--- config.mk ---
export PLATFORM = ihp-sg13g2
export DESIGN_NAME = irq_pending_ctrl_flat
export DESIGN_NICKNAME = d
export VERILOG_FILES = /design/src/rtl/irq_pending_ctrl_if.sv /design/src/rtl/irq_pending_ctrl.sv /design/src/flat_wrapper.sv
export SDC_FILE = /design/constraint.sdc
export NUM_CORES = 1
export LEC_CHECK = 0
export ABC_AREA = 1
export BUFFER_PORTS_ARGS = -buffer_cell sg13g2_buf_4
export CAP_MARGIN = 15
export CORE_ASPECT_RATIO = 0.9
export CORE_UTILIZATION = 55
export DETAILED_ROUTE_END_ITERATION = 6
export PLACE_DENSITY = 0.85
export SLEW_MARGIN = 10
export SYNTH_ARGS = -nofsm -noshare
export SYNTH_HDL_FRONTEND = slang
export SYNTH_SLANG_ARGS = --single-unit
--- constraint.sdc ---
create_clock -name clk -period 4.8 [get_ports clk]
set_clock_uncertainty 0.15 [all_clocks]
set_input_delay 0.24 -clock clk [delete_from_list [all_inputs] [get_ports clk]]
set_output_delay 0.24 -clock clk [all_outputs]
set_load 0.02 [all_outputs]
--- src/rtl/irq_pending_ctrl_if.sv ---
// Bundles the request/mask/handshake signals between the pending controller,
// the CPU side and the downstream priority encoder.
interface irq_pending_ctrl_if #(
    parameter int unsigned WIDTH = 32,
    parameter int unsigned IDW   = 5
);
    logic [WIDTH-1:0] irq_in;
    logic             mask_wr;
    logic [WIDTH-1:0] mask_din;
    logic             ack;
    logic [IDW-1:0]   ack_id;
    logic             eoi;
    logic [WIDTH-1:0] pend_vec;
    logic             pend_valid;
    logic             irq_out;
    logic [IDW-1:0]   isr_id;
    logic             in_service;
    logic             ack_err;

    modport master (
        output irq_in, mask_wr, mask_din, ack, ack_id, eoi,
        input  pend_vec, pend_valid, irq_out, isr_id, in_service, ack_err
    );

    modport slave (
        input  irq_in, mask_wr, mask_din, ack, ack_id, eoi,
        output pend_vec, pend_valid, irq_out, isr_id, in_service, ack_err
    );
endinterface

--- src/rtl/irq_pending_ctrl.sv ---
// Sticky rising-edge pending register with mask, feeding a priority encoder,
// plus the IDLE/REQ/SERVICE request-ack-eoi handshake with the CPU.
module irq_pending_ctrl #(
    parameter int unsigned WIDTH = 32,
    parameter int unsigned IDW   = 5
) (
    input  logic               clk,
    input  logic               rst,
    irq_pending_ctrl_if.slave  bus
);

    typedef enum logic [1:0] {
        ST_IDLE    = 2'd0,
        ST_REQ     = 2'd1,
        ST_SERVICE = 2'd2
    } state_e;

    state_e           state_q, state_d;
    logic [WIDTH-1:0] irq_prev_q;
    logic [WIDTH-1:0] pending_q, pending_d;
    logic [WIDTH-1:0] mask_q, mask_d;
    logic [IDW-1:0]   isr_id_q, isr_id_d;
    logic             ack_err_q, ack_err_d;

    logic [WIDTH-1:0] event_vec;
    logic [WIDTH-1:0] clr_vec;
    logic [WIDTH-1:0] pend_vec;
    logic             pend_valid;
    logic             ack_hit;

    // Encoder-facing view is purely a function of registers.
    assign pend_vec   = pending_q & mask_q;
    assign pend_valid = |pend_vec;
    assign event_vec  = bus.irq_in & ~irq_prev_q;
    assign ack_hit    = pend_vec[bus.ack_id];

    assign mask_d     = bus.mask_wr ? bus.mask_din : mask_q;
    // Event set is applied after the ack clear so a colliding edge keeps the bit.
    assign pending_d  = (pending_q & ~clr_vec) | event_vec;

    always_comb begin
        state_d   = state_q;
        isr_id_d  = isr_id_q;
        ack_err_d = 1'b0;
        clr_vec   = '0;

        unique case (state_q)
            ST_IDLE: begin
                if (pend_valid) begin
                    state_d = ST_REQ;
                end
            end
            ST_REQ: begin
                // ack takes precedence; a simultaneous eoi has no meaning here
                if (bus.ack) begin
                    if (ack_hit) begin
                        state_d              = ST_SERVICE;
                        isr_id_d             = bus.ack_id;
                        clr_vec[bus.ack_id]  = 1'b1;
                    end else begin
                        ack_err_d = 1'b1;
                    end
                end else if (!pend_valid) begin
                    state_d = ST_IDLE;
                end
            end
            ST_SERVICE: begin
                if (bus.eoi) begin
                    state_d = ST_IDLE;
                end
            end
            default: begin
                state_d = ST_IDLE;
            end
        endcase
    end

    always_ff @(posedge clk or posedge rst) begin
        if (rst) begin
            state_q    <= ST_IDLE;
            irq_prev_q <= '0;
            pending_q  <= '0;
            mask_q     <= '0;
            isr_id_q   <= '0;
            ack_err_q  <= 1'b0;
        end else begin
            state_q    <= state_d;
            irq_prev_q <= bus.irq_in;
            pending_q  <= pending_d;
            mask_q     <= mask_d;
            isr_id_q   <= isr_id_d;
            ack_err_q  <= ack_err_d;
        end
    end

    assign bus.pend_vec   = pend_vec;
    assign bus.pend_valid = pend_valid;
    assign bus.irq_out    = (state_q == ST_REQ);
    assign bus.in_service = (state_q == ST_SERVICE);
    assign bus.isr_id     = isr_id_q;
    assign bus.ack_err    = ack_err_q;

endmodule

--- src/flat_wrapper.sv ---
// flat-port wrapper written by rule: the top's interface ports become plain ports
module irq_pending_ctrl_flat 
#(
    parameter int unsigned WIDTH = 32,
    parameter int unsigned IDW   = 5
)
  (clk, rst, bus_irq_in, bus_mask_wr, bus_mask_din, bus_ack, bus_ack_id, bus_eoi, bus_pend_vec, bus_pend_valid, bus_irq_out, bus_isr_id, bus_in_service, bus_ack_err);
  irq_pending_ctrl_if #(.WIDTH(WIDTH), .IDW(IDW)) bus_i ();
  input  logic clk;
  input  logic rst;
  input wire logic [$bits(bus_i.irq_in)-1:0] bus_irq_in;
  input wire logic [$bits(bus_i.mask_wr)-1:0] bus_mask_wr;
  input wire logic [$bits(bus_i.mask_din)-1:0] bus_mask_din;
  input wire logic [$bits(bus_i.ack)-1:0] bus_ack;
  input wire logic [$bits(bus_i.ack_id)-1:0] bus_ack_id;
  input wire logic [$bits(bus_i.eoi)-1:0] bus_eoi;
  output wire logic [$bits(bus_i.pend_vec)-1:0] bus_pend_vec;
  output wire logic [$bits(bus_i.pend_valid)-1:0] bus_pend_valid;
  output wire logic [$bits(bus_i.irq_out)-1:0] bus_irq_out;
  output wire logic [$bits(bus_i.isr_id)-1:0] bus_isr_id;
  output wire logic [$bits(bus_i.in_service)-1:0] bus_in_service;
  output wire logic [$bits(bus_i.ack_err)-1:0] bus_ack_err;
  assign bus_i.irq_in = bus_irq_in;
  assign bus_i.mask_wr = bus_mask_wr;
  assign bus_i.mask_din = bus_mask_din;
  assign bus_i.ack = bus_ack;
  assign bus_i.ack_id = bus_ack_id;
  assign bus_i.eoi = bus_eoi;
  assign bus_pend_vec = bus_i.pend_vec;
  assign bus_pend_valid = bus_i.pend_valid;
  assign bus_irq_out = bus_i.irq_out;
  assign bus_isr_id = bus_i.isr_id;
  assign bus_in_service = bus_i.in_service;
  assign bus_ack_err = bus_i.ack_err;
  irq_pending_ctrl #(.WIDTH(WIDTH), .IDW(IDW)) u_core (.clk(clk), .rst(rst), .bus(bus_i));
endmodule
==> out/results.ini, run 1 <==
[cells_and_area]
fin_cells = 751
regArea_um2 = 5090
syn_to_final_growth_pct = 34.9
multi_input_area_um2 = 3230
most-common-layout-cells = 159 x nand2_1, 115 x buf_4, 104 x dfrbpq_1, 73 x dlygate4sd3_1, 47 x nor2_1
final_common_cell = nand2_1
nNetsFinal = 819
fillers = 616
n_antenna_cell = 0
drive_above_1_share = 0.216

[synthesis]
synthCells = 528
ys_types = 22
synth_top_area_share = 0.567
synth_area_leader_cell = dfrbpq_1
synth_area_leaders = dfrbpq_1 57%, nand2_1 13%, mux2_1 6.5%
avgSynthCellArea_um2 = 17.0
ys_seq_area_frac = 0.567
yosysWarnings = 1
synthesis.nets = 602
ys_ff_latch = 104
synth_area_um2 = 8980

[die]
fp.dieW_um = 170
die-area_um2 = 26500
die_h_um = 156
io_pins = 115
num_rows = 31
core-area_um2 = 15700
start_util = 0.570
nWellTaps = 0

[timing]
rsz0062_at_grt = no
finalSetupTns_ns = 0
slew_headroom = 0.885
finalHoldViolations = 0
setup_ws_ns = 2.61
worst_slew_pin_slew_ns = 0.288
max_freq_ghz = 0.456
drv_fanout = 1
min_period_ns = 2.19
slew_viol_final = 0
fin_crit_sh = 0.457
setup-violations-final = 0

[placed_design]
dp_slack_ns = 2.72
place_congestion = 0.533
port_buffers = 114
place_hpwl_mm = 15.1
dp.cells = 653

[global_route]
track_usage = 0.105
grt_max_degree = 17
grt_pass1_vias = 4469
antenna_found_initial = 0
grt_pass1_wl_mm = 30.9
globalRouteOverflowTotal = 0

[clock_tree]
cts.sinks = 104
cts_setup_buffers = 0
cts-root-buf = buf_4
cts_buffer_depth = 2
cts_tree = done
cts-buffers-inserted = 17
htreeDepth = 4
clkTransAtPathRegs_ns = 0.04
clk_latency_ns = 0.34

[critical_path]
crit_type = input port to register
cp.arrival_ns = 2.24
worstPathRequired_ns = 4.85
cp-end-kind = register
critPathLaunchType = input port
crit_fanout = 8

[drt]
via_count = 4336
viasPerCell = 5.77
route.detailed.drc = 0
wl_metal4_mm = 1.09
wl_metal2_mm = 10.7
wl_metal3_mm = 8.21
drt-pass1-iter-count = 4
drtIter0Drc = 272
detail_route.wl_per_cell_um = 26.7
ant_nets = 0
drt-total-wl_mm = 20.0

[outcome]
status = complete, but fails checks
violations = fanout limit

[power_and_ir_drop]
power.leakage_nw = 345
irDropWorstVdd_mv = 2.63
power.density_nw_per_um2 = 170

[flow_run]
cap_violations = 0

[min_path]
hp-class = input port to asynchronous set/reset pin

==> through the flow <==
stage	util	hold slack, ns	cell area, µm²	total power [mW]
after floorplan	-	0.116	8980	1.42
after global placement	0.666	0.126	10500	1.54
after detailed placement	0.666	0.129	10500	1.55
after CTS	0.769	0.0477	12100	2.06
after global routing	0.769	0.0441	12100	2.13
final	0.769	0.0393	12100	2.05
==> final timing paths <==
check                                          start              endpoint  slack (ns)  depth (start not counted)
max in group asynchronous                        rst   u_core.pending_q[7]        3.49                          6
min in group clk                u_core.pending_q[29]  u_core.pending_q[29]        0.14                          2
worst max-delay path                   bus_ack_id[1]  u_core.bus.isr_id[3]        2.61                         19
worst min register to register  u_core.pending_q[29]  u_core.pending_q[29]        0.14                          2
worst min-delay path                             rst  u_core.pending_q[30]        0.04                          2
worst max register to register   u_core.pending_q[8]  u_core.bus.isr_id[3]        2.91                         16
==> cell usage after synthesis, drive strengths merged <==
master  instances
nand2         172
dfrbpq        104
nor2           58
inv            44
nand3          44
nand2b         34
mux2           32
buf            20
nor3           10
o21ai           6
nor2b           3
and2            1
==> where the power goes <==
part,switching [mW],internal (mW),total (mW)
sequential,0.0286,1.20,1.23
combinational,0.179,0.173,0.352
clock,0.212,0.257,0.468
total,0.419,1.63,2.05
==> final cells by class <==
type | count | share of cell area
Sequential cell | 104 | 0.421
Multi-Input combinational cell | 360 | 0.267
Timing Repair Buffer | 218 | 0.254
Clock buffer | 17 | 0.0323
Inverter | 44 | 0.0234
Clock inverter | 8 | 0.00359
==> worst max-delay path, cell delays in order <==
cell and delay, ns:
dlygate4sd3_1 0.38, buf_4 0.10, nand2_2 0.07, buf_1 0.15, inv_1 0.05, nand2_1 0.04, nand2_1 0.05, nand2b_1 0.04
nand2_1 0.05, nor2_1 0.08, nand2_2 0.06, nor2_2 0.08, nand2_2 0.13, buf_1 0.17, buf_1 0.16, nand2_2 0.09
buf_1 0.18, nand2_2 0.07, o21ai_1 0.05
==> state kept, by name (all words and copies together) (netlist names) <==
signal and count:
u_core.mask_q 32, u_core.pending_q 32, u_core.bus.isr_id 5, u_core.irq_prev_q 32
u_core.state_q 2, u_core.bus.ack_err 1
==> kinds of logic after synthesis <==
family	share of synthesized area
simple gates	0.289
flops	0.567
buf+inv	0.0733
mux	0.0646
compound gates	0.00606
==> per-layer routing <==
metal / GRT usage / vias up / part of all wire
Metal1: - / 2174 / -
Metal2: 0.274 / 1971 / 0.54
Metal3: 0.154 / 191 / 0.41
Metal4: 0.00468 / 0 / 0.054
Metal5: 0 / - / 0
==> timing repair <==
item / 4_1_cts / 5_1_grt
endpoints found under the hold margin: 102 / 0
hold buffers: 73 / 0
gates resized for setup: 0 / 0
Power figures use the tool's default switching activity.
==> run 2: changes to the inputs <==
Settings changed: CORE_UTILIZATION 55 to 50, PLACE_DENSITY 0.85 to 0.82.
Clock period 4.8 ns to 2 ns, I/O delays scaled along.
==> out/results.ini, run 2 (synthesis gave the netlist of run 1 again) <==
[outcome]
status = complete, but fails checks
violations = fanout limit

[critical_path]
crit_family = simple AND/OR/NAND/NOR gates
crit_cells = 15
crit_path_end = u_core.pending_q[20]
cp_num_buf_inv = 4
cp.arrival_ns = 1.87
reg2reg_to = u_core.pending_q[20]
slowest_delay_ns = 0.37
cp_cell_sequence = dlygate4sd3_1, buf_4, nand3_1, nor2_1, nand2_1, nand2_1, nor2_1, nand2_1, nor2b_2, nand2_2, buf_1, buf_1, nand3_1, nand2_1, nand2_1
critPathSlowestCell = dlygate4sd3_1
critPathLaunchType = input port
crit_type = input port to register
worstPathRequired_ns = 2.03
cp-startpoint = bus_ack_id[2]
worst-r2r-setup-slack_ns = 0.37
crit_fanout = 8
cp-end-kind = register
cp_common_cell = nand2_1
r2r_start = u_core.mask_q[12]
reg2regPathDepth = 15

[timing]
drv_fanout = 1
slew_headroom = 0.889
finalSetupTns_ns = 0
rsz0062_at_grt = no
worst_slew_pin_slew_ns = 0.277
finalHoldViolations = 0
max_freq_ghz = 0.544
slew_viol_final = 0
fin_crit_sh = 0.919
min_period_ns = 1.84
whs_ns = 0.0339
setup-violations-final = 0

[die]
fp.dieW_um = 176
num_rows = 33
start_util = 0.512
nWellTaps = 0
die-area_um2 = 28600
core-area_um2 = 17500
io_pins = 115
die_h_um = 162

[clock_tree]
clk_latency_ns = 0.30
cts.sinks = 104
cts_buffer_depth = 2
cts-buffers-inserted = 17
cts_tree = done
ctsResizeCount = 0
htreeDepth = 4
clkTransAtPathRegs_ns = 0.03
cts_setup_buffers = 0
cts-root-buf = buf_8

[power_and_ir_drop]
power.density_nw_per_um2 = 449
p_switching_mw = 1.11
switching_share = 0.196
pwr-share-comb = 0.152
power.leakage_nw = 444
irDropWorstVdd_mv = 9.30
internal_power_mw = 4.53
power_frac_clock = 0.322
seqPwrFrac = 0.526

[global_route]
antenna_found_initial = 0
grt_pass1_wl_mm = 32.3
track_usage = 0.102
grt_pass1_vias = 4610
globalRouteOverflowTotal = 0
grt_max_degree = 17

[drt]
drt-total-wl_mm = 20.7
route.detailed.drc = 0
via_count = 4342
detail_route.wl_per_cell_um = 27.3
drt-pass1-iter-count = 4
viasPerCell = 5.74
wl_metal4_mm = 1.23
wl_metal3_mm = 8.45
drtIter0Drc = 342
ant_nets = 0
wl_metal2_mm = 11.0

[cells_and_area]
nNetsFinal = 825
most-common-layout-cells = 159 x nand2_1, 114 x buf_4, 104 x dfrbpq_1, 75 x dlygate4sd3_1, 47 x nor2_1
stdcell_area_um2 = 12500
syn_to_final_growth_pct = 39.5
final_common_cell = nand2_1
n_antenna_cell = 0
fillers = 719
fin_cells = 757
biggestRegsByFlops = u_core.irq_prev_q: 32 flops, u_core.mask_q: 32 flops, u_core.pending_q: 32 flops
drive_above_1_share = 0.215

[placed_design]
dpl_cell_area_um2 = 10500
place_congestion = 0.530
port_buffers = 114
dp.cells = 657
place_hpwl_mm = 15.1

[min_path]
hp-class = input port to register

[flow_run]
cap_violations = 0

run 2: metal layers:
metal	global-route usage	share of wire
Metal2	0.264	0.53
Metal3	0.149	0.41
Metal4	0.00828	0.059
Metal5	0	0.00015
run 2: power groups by stage:
stage                     Clock [mW]  Sequential (mW)  Combinational (mW)
after floorplan                    0             2.99               0.410
after global placement             0             2.98               0.729
after detailed placement           0             2.98               0.745
after CTS                       1.84             2.96               0.850
after global routing            1.93             2.98               0.923
final                           1.82             2.96               0.855
run 2: worst min path at each step:
stage                   start               endpoint  slack (ns)  depth (start not counted)
2_1_floorplan   bus_irq_in[0]   u_core.irq_prev_q[0]       -0.02                          0
3_3_place_gp   bus_irq_in[31]  u_core.irq_prev_q[31]        0.05                          1
3_5_place_dp   bus_irq_in[28]  u_core.irq_prev_q[28]        0.05                          1
4_1_cts           bus_mask_wr      u_core.mask_q[19]       0.007                          3
5_1_grt           bus_mask_wr      u_core.mask_q[16]        0.01                          3
6_report          bus_mask_wr      u_core.mask_q[16]        0.03                          3
run 2: layout make-up:
type	instances	area, µm²	area share
clock buffer	17	749	0.0598
sequential	104	5090	0.406
clock inverter	8	43.5	0.00347
timing repair buffer	224	3130	0.250
multi-input combinational	360	3230	0.258
inverter	44	285	0.0227
run 2: per-stage QoR:
stage	total power, mW	setup WS [ns]	util
6_report	5.63	0.161	0.715
5_1_grt	5.83	0.0471	0.715
4_1_cts	5.65	0.209	0.715
3_5_place_dp	3.73	0.302	0.600
3_3_place_gp	3.70	0.360	0.600
2_1_floorplan	3.40	0.632	-
run 2: worst min-delay path: stages:
cell and delay (ns):
buf_4 0.09, buf_1 0.12, mux2_1 0.11
run 2: what timing repair did:
item                       4_1_cts  5_1_grt
hold buffers                    75        0
hold endpoints to repair       102        0
setup endpoints to repair        0        0
==> run 3: changes to the inputs <==
Settings changed: CORE_UTILIZATION 50 to 40, PLACE_DENSITY 0.82 to 0.68.
==> out/results.ini, run 3 (synthesis gave the netlist of run 1 again) <==
[outcome]
status = complete, but fails checks
violations = fanout limit

[clock_tree]
cts_setup_buffers = 0
cts-buffers-inserted = 17
cts-root-buf = buf_8
htreeDepth = 4
ctsResizeCount = 0
cts_tree = done
clkTransAtPathRegs_ns = 0.03
cts.sinks = 104
clk_latency_ns = 0.30
cts_buffer_depth = 2
ctsHoldBuffers = 74

[power_and_ir_drop]
irDropWorstVdd_mv = 10.3
power.density_nw_per_um2 = 450
power.leakage_nw = 707

[cells_and_area]
fin_cells = 754
final_common_cell = nand2_1
syn_to_final_growth_pct = 39.2
n_antenna_cell = 0
most-common-layout-cells = 159 x nand2_1, 114 x buf_4, 104 x dfrbpq_1, 74 x dlygate4sd3_1, 47 x nor2_1
stdcell_area_um2 = 12500
nNetsFinal = 822
fillers = 1153
drive_above_1_share = 0.219
biggestRegsByFlops = u_core.irq_prev_q: 32 flops, u_core.mask_q: 32 flops, u_core.pending_q: 32 flops

[drt]
detail_route.wl_per_cell_um = 25.8
viasPerCell = 5.41
drt-pass1-iter-count = 4
route.detailed.drc = 0
drt-total-wl_mm = 19.5
drtIter0Drc = 226
ant_nets = 0
via_count = 4077

[critical_path]
crit_type = input port to register
reg2reg_to = u_core.pending_q[4]
worst-r2r-setup-slack_ns = 0.40
cp-startpoint = bus_ack_id[2]
cp.arrival_ns = 1.80
worstPathRequired_ns = 2.03
cp-end-kind = register
crit_path_end = u_core.pending_q[4]
reg2regPathDepth = 15
critPathLaunchType = input port
r2r_start = u_core.mask_q[5]
crit_fanout = 7

[timing]
min_period_ns = 1.77
max_freq_ghz = 0.565
slew_viol_final = 0
finalSetupTns_ns = 0
worst_slew_pin_slew_ns = 0.278
whs_ns = 0.0323
setup-violations-final = 0
finalHoldViolations = 0
slew_headroom = 0.889
rsz0062_at_grt = no
fin_crit_sh = 0.885
drv_fanout = 1

[min_path]
hp-start = bus_mask_wr
hp-class = input port to register
hold_path_depth = 3

[die]
nWellTaps = 0
die-area_um2 = 34200
io_pins = 115
core-area_um2 = 22000
num_rows = 37
die_h_um = 177
start_util = 0.408
fp.dieW_um = 193

[placed_design]
place_hpwl_mm = 15.4
dp.cells = 655
port_buffers = 114
place_congestion = 0.533
dpl_cell_area_um2 = 10500

[global_route]
grt_max_degree = 17
track_usage = 0.0783
antenna_found_initial = 0
globalRouteOverflowTotal = 0
grt_pass1_vias = 4429
grt_pass1_wl_mm = 29.9

[flow_run]
cap_violations = 0

==> run 3: cell types whose count changed in the layout (fill, tap and decap cells not counted) <==
cell / delta
buf_1: -4
buf_2: +2
dlygate4sd3_1: -1
==> run 3: how the worst min path moves through the flow <==
stage | end | slack (ns)
CTS | u_core.mask_q[19] | 0.02
global route | u_core.mask_q[19] | 0.03
floorplan | u_core.irq_prev_q[0] | -0.02
finish | u_core.mask_q[19] | 0.03
detailed placement | u_core.irq_prev_q[23] | 0.05
global placement | u_core.irq_prev_q[13] | 0.05
==> run 3: metrics by stage <==
step | util | worst slack, ns | power, mW
floorplan | - | 0.632 | 3.40
global placement | 0.477 | 0.376 | 3.71
detailed placement | 0.477 | 0.346 | 3.73
CTS | 0.568 | 0.266 | 5.65
global route | 0.568 | 0.0657 | 5.81
finish | 0.568 | 0.230 | 5.62
==> run 3: power by group <==
| part | total [mW] | internal (mW) | switching (mW) |
|---|---|---|---|
| clock | 1.82 | 1.21 | 0.614 |
| combinational | 0.841 | 0.419 | 0.422 |
| sequential | 2.96 | 2.90 | 0.0628 |
==> run 3: area by class of cell <==
cell class / instances / area [µm²] / share of cell area
Clock buffer: 17 / 749 / 0.0599
Inverter: 44 / 285 / 0.0228
Multi-Input combinational cell: 360 / 3230 / 0.258
Sequential cell: 104 / 5090 / 0.407
Timing Repair Buffer: 221 / 3110 / 0.248
Clock inverter: 8 / 43.5 / 0.00348
==> run 3: worst max-delay path, cell delays in order <==
cell and delay [ns]:
dlygate4sd3_1 0.36, buf_4 0.13, nand3_1 0.25, nor2_1 0.14
nand2_1 0.07, nand2_1 0.05, nor2_1 0.03, nand2_1 0.04
nor2b_2 0.04, nand2_2 0.07, buf_1 0.16, buf_1 0.15
nand3_1 0.09, nand2_1 0.05, nand2_1 0.05
==> run 3: layer usage <==
layer	global-route usage	up-vias	routed length [µm]
Metal5	0	-	5
Metal2	0.195	1829	10300
Metal1	-	2189	-
Metal3	0.125	56	8670
Metal4	0	3	443
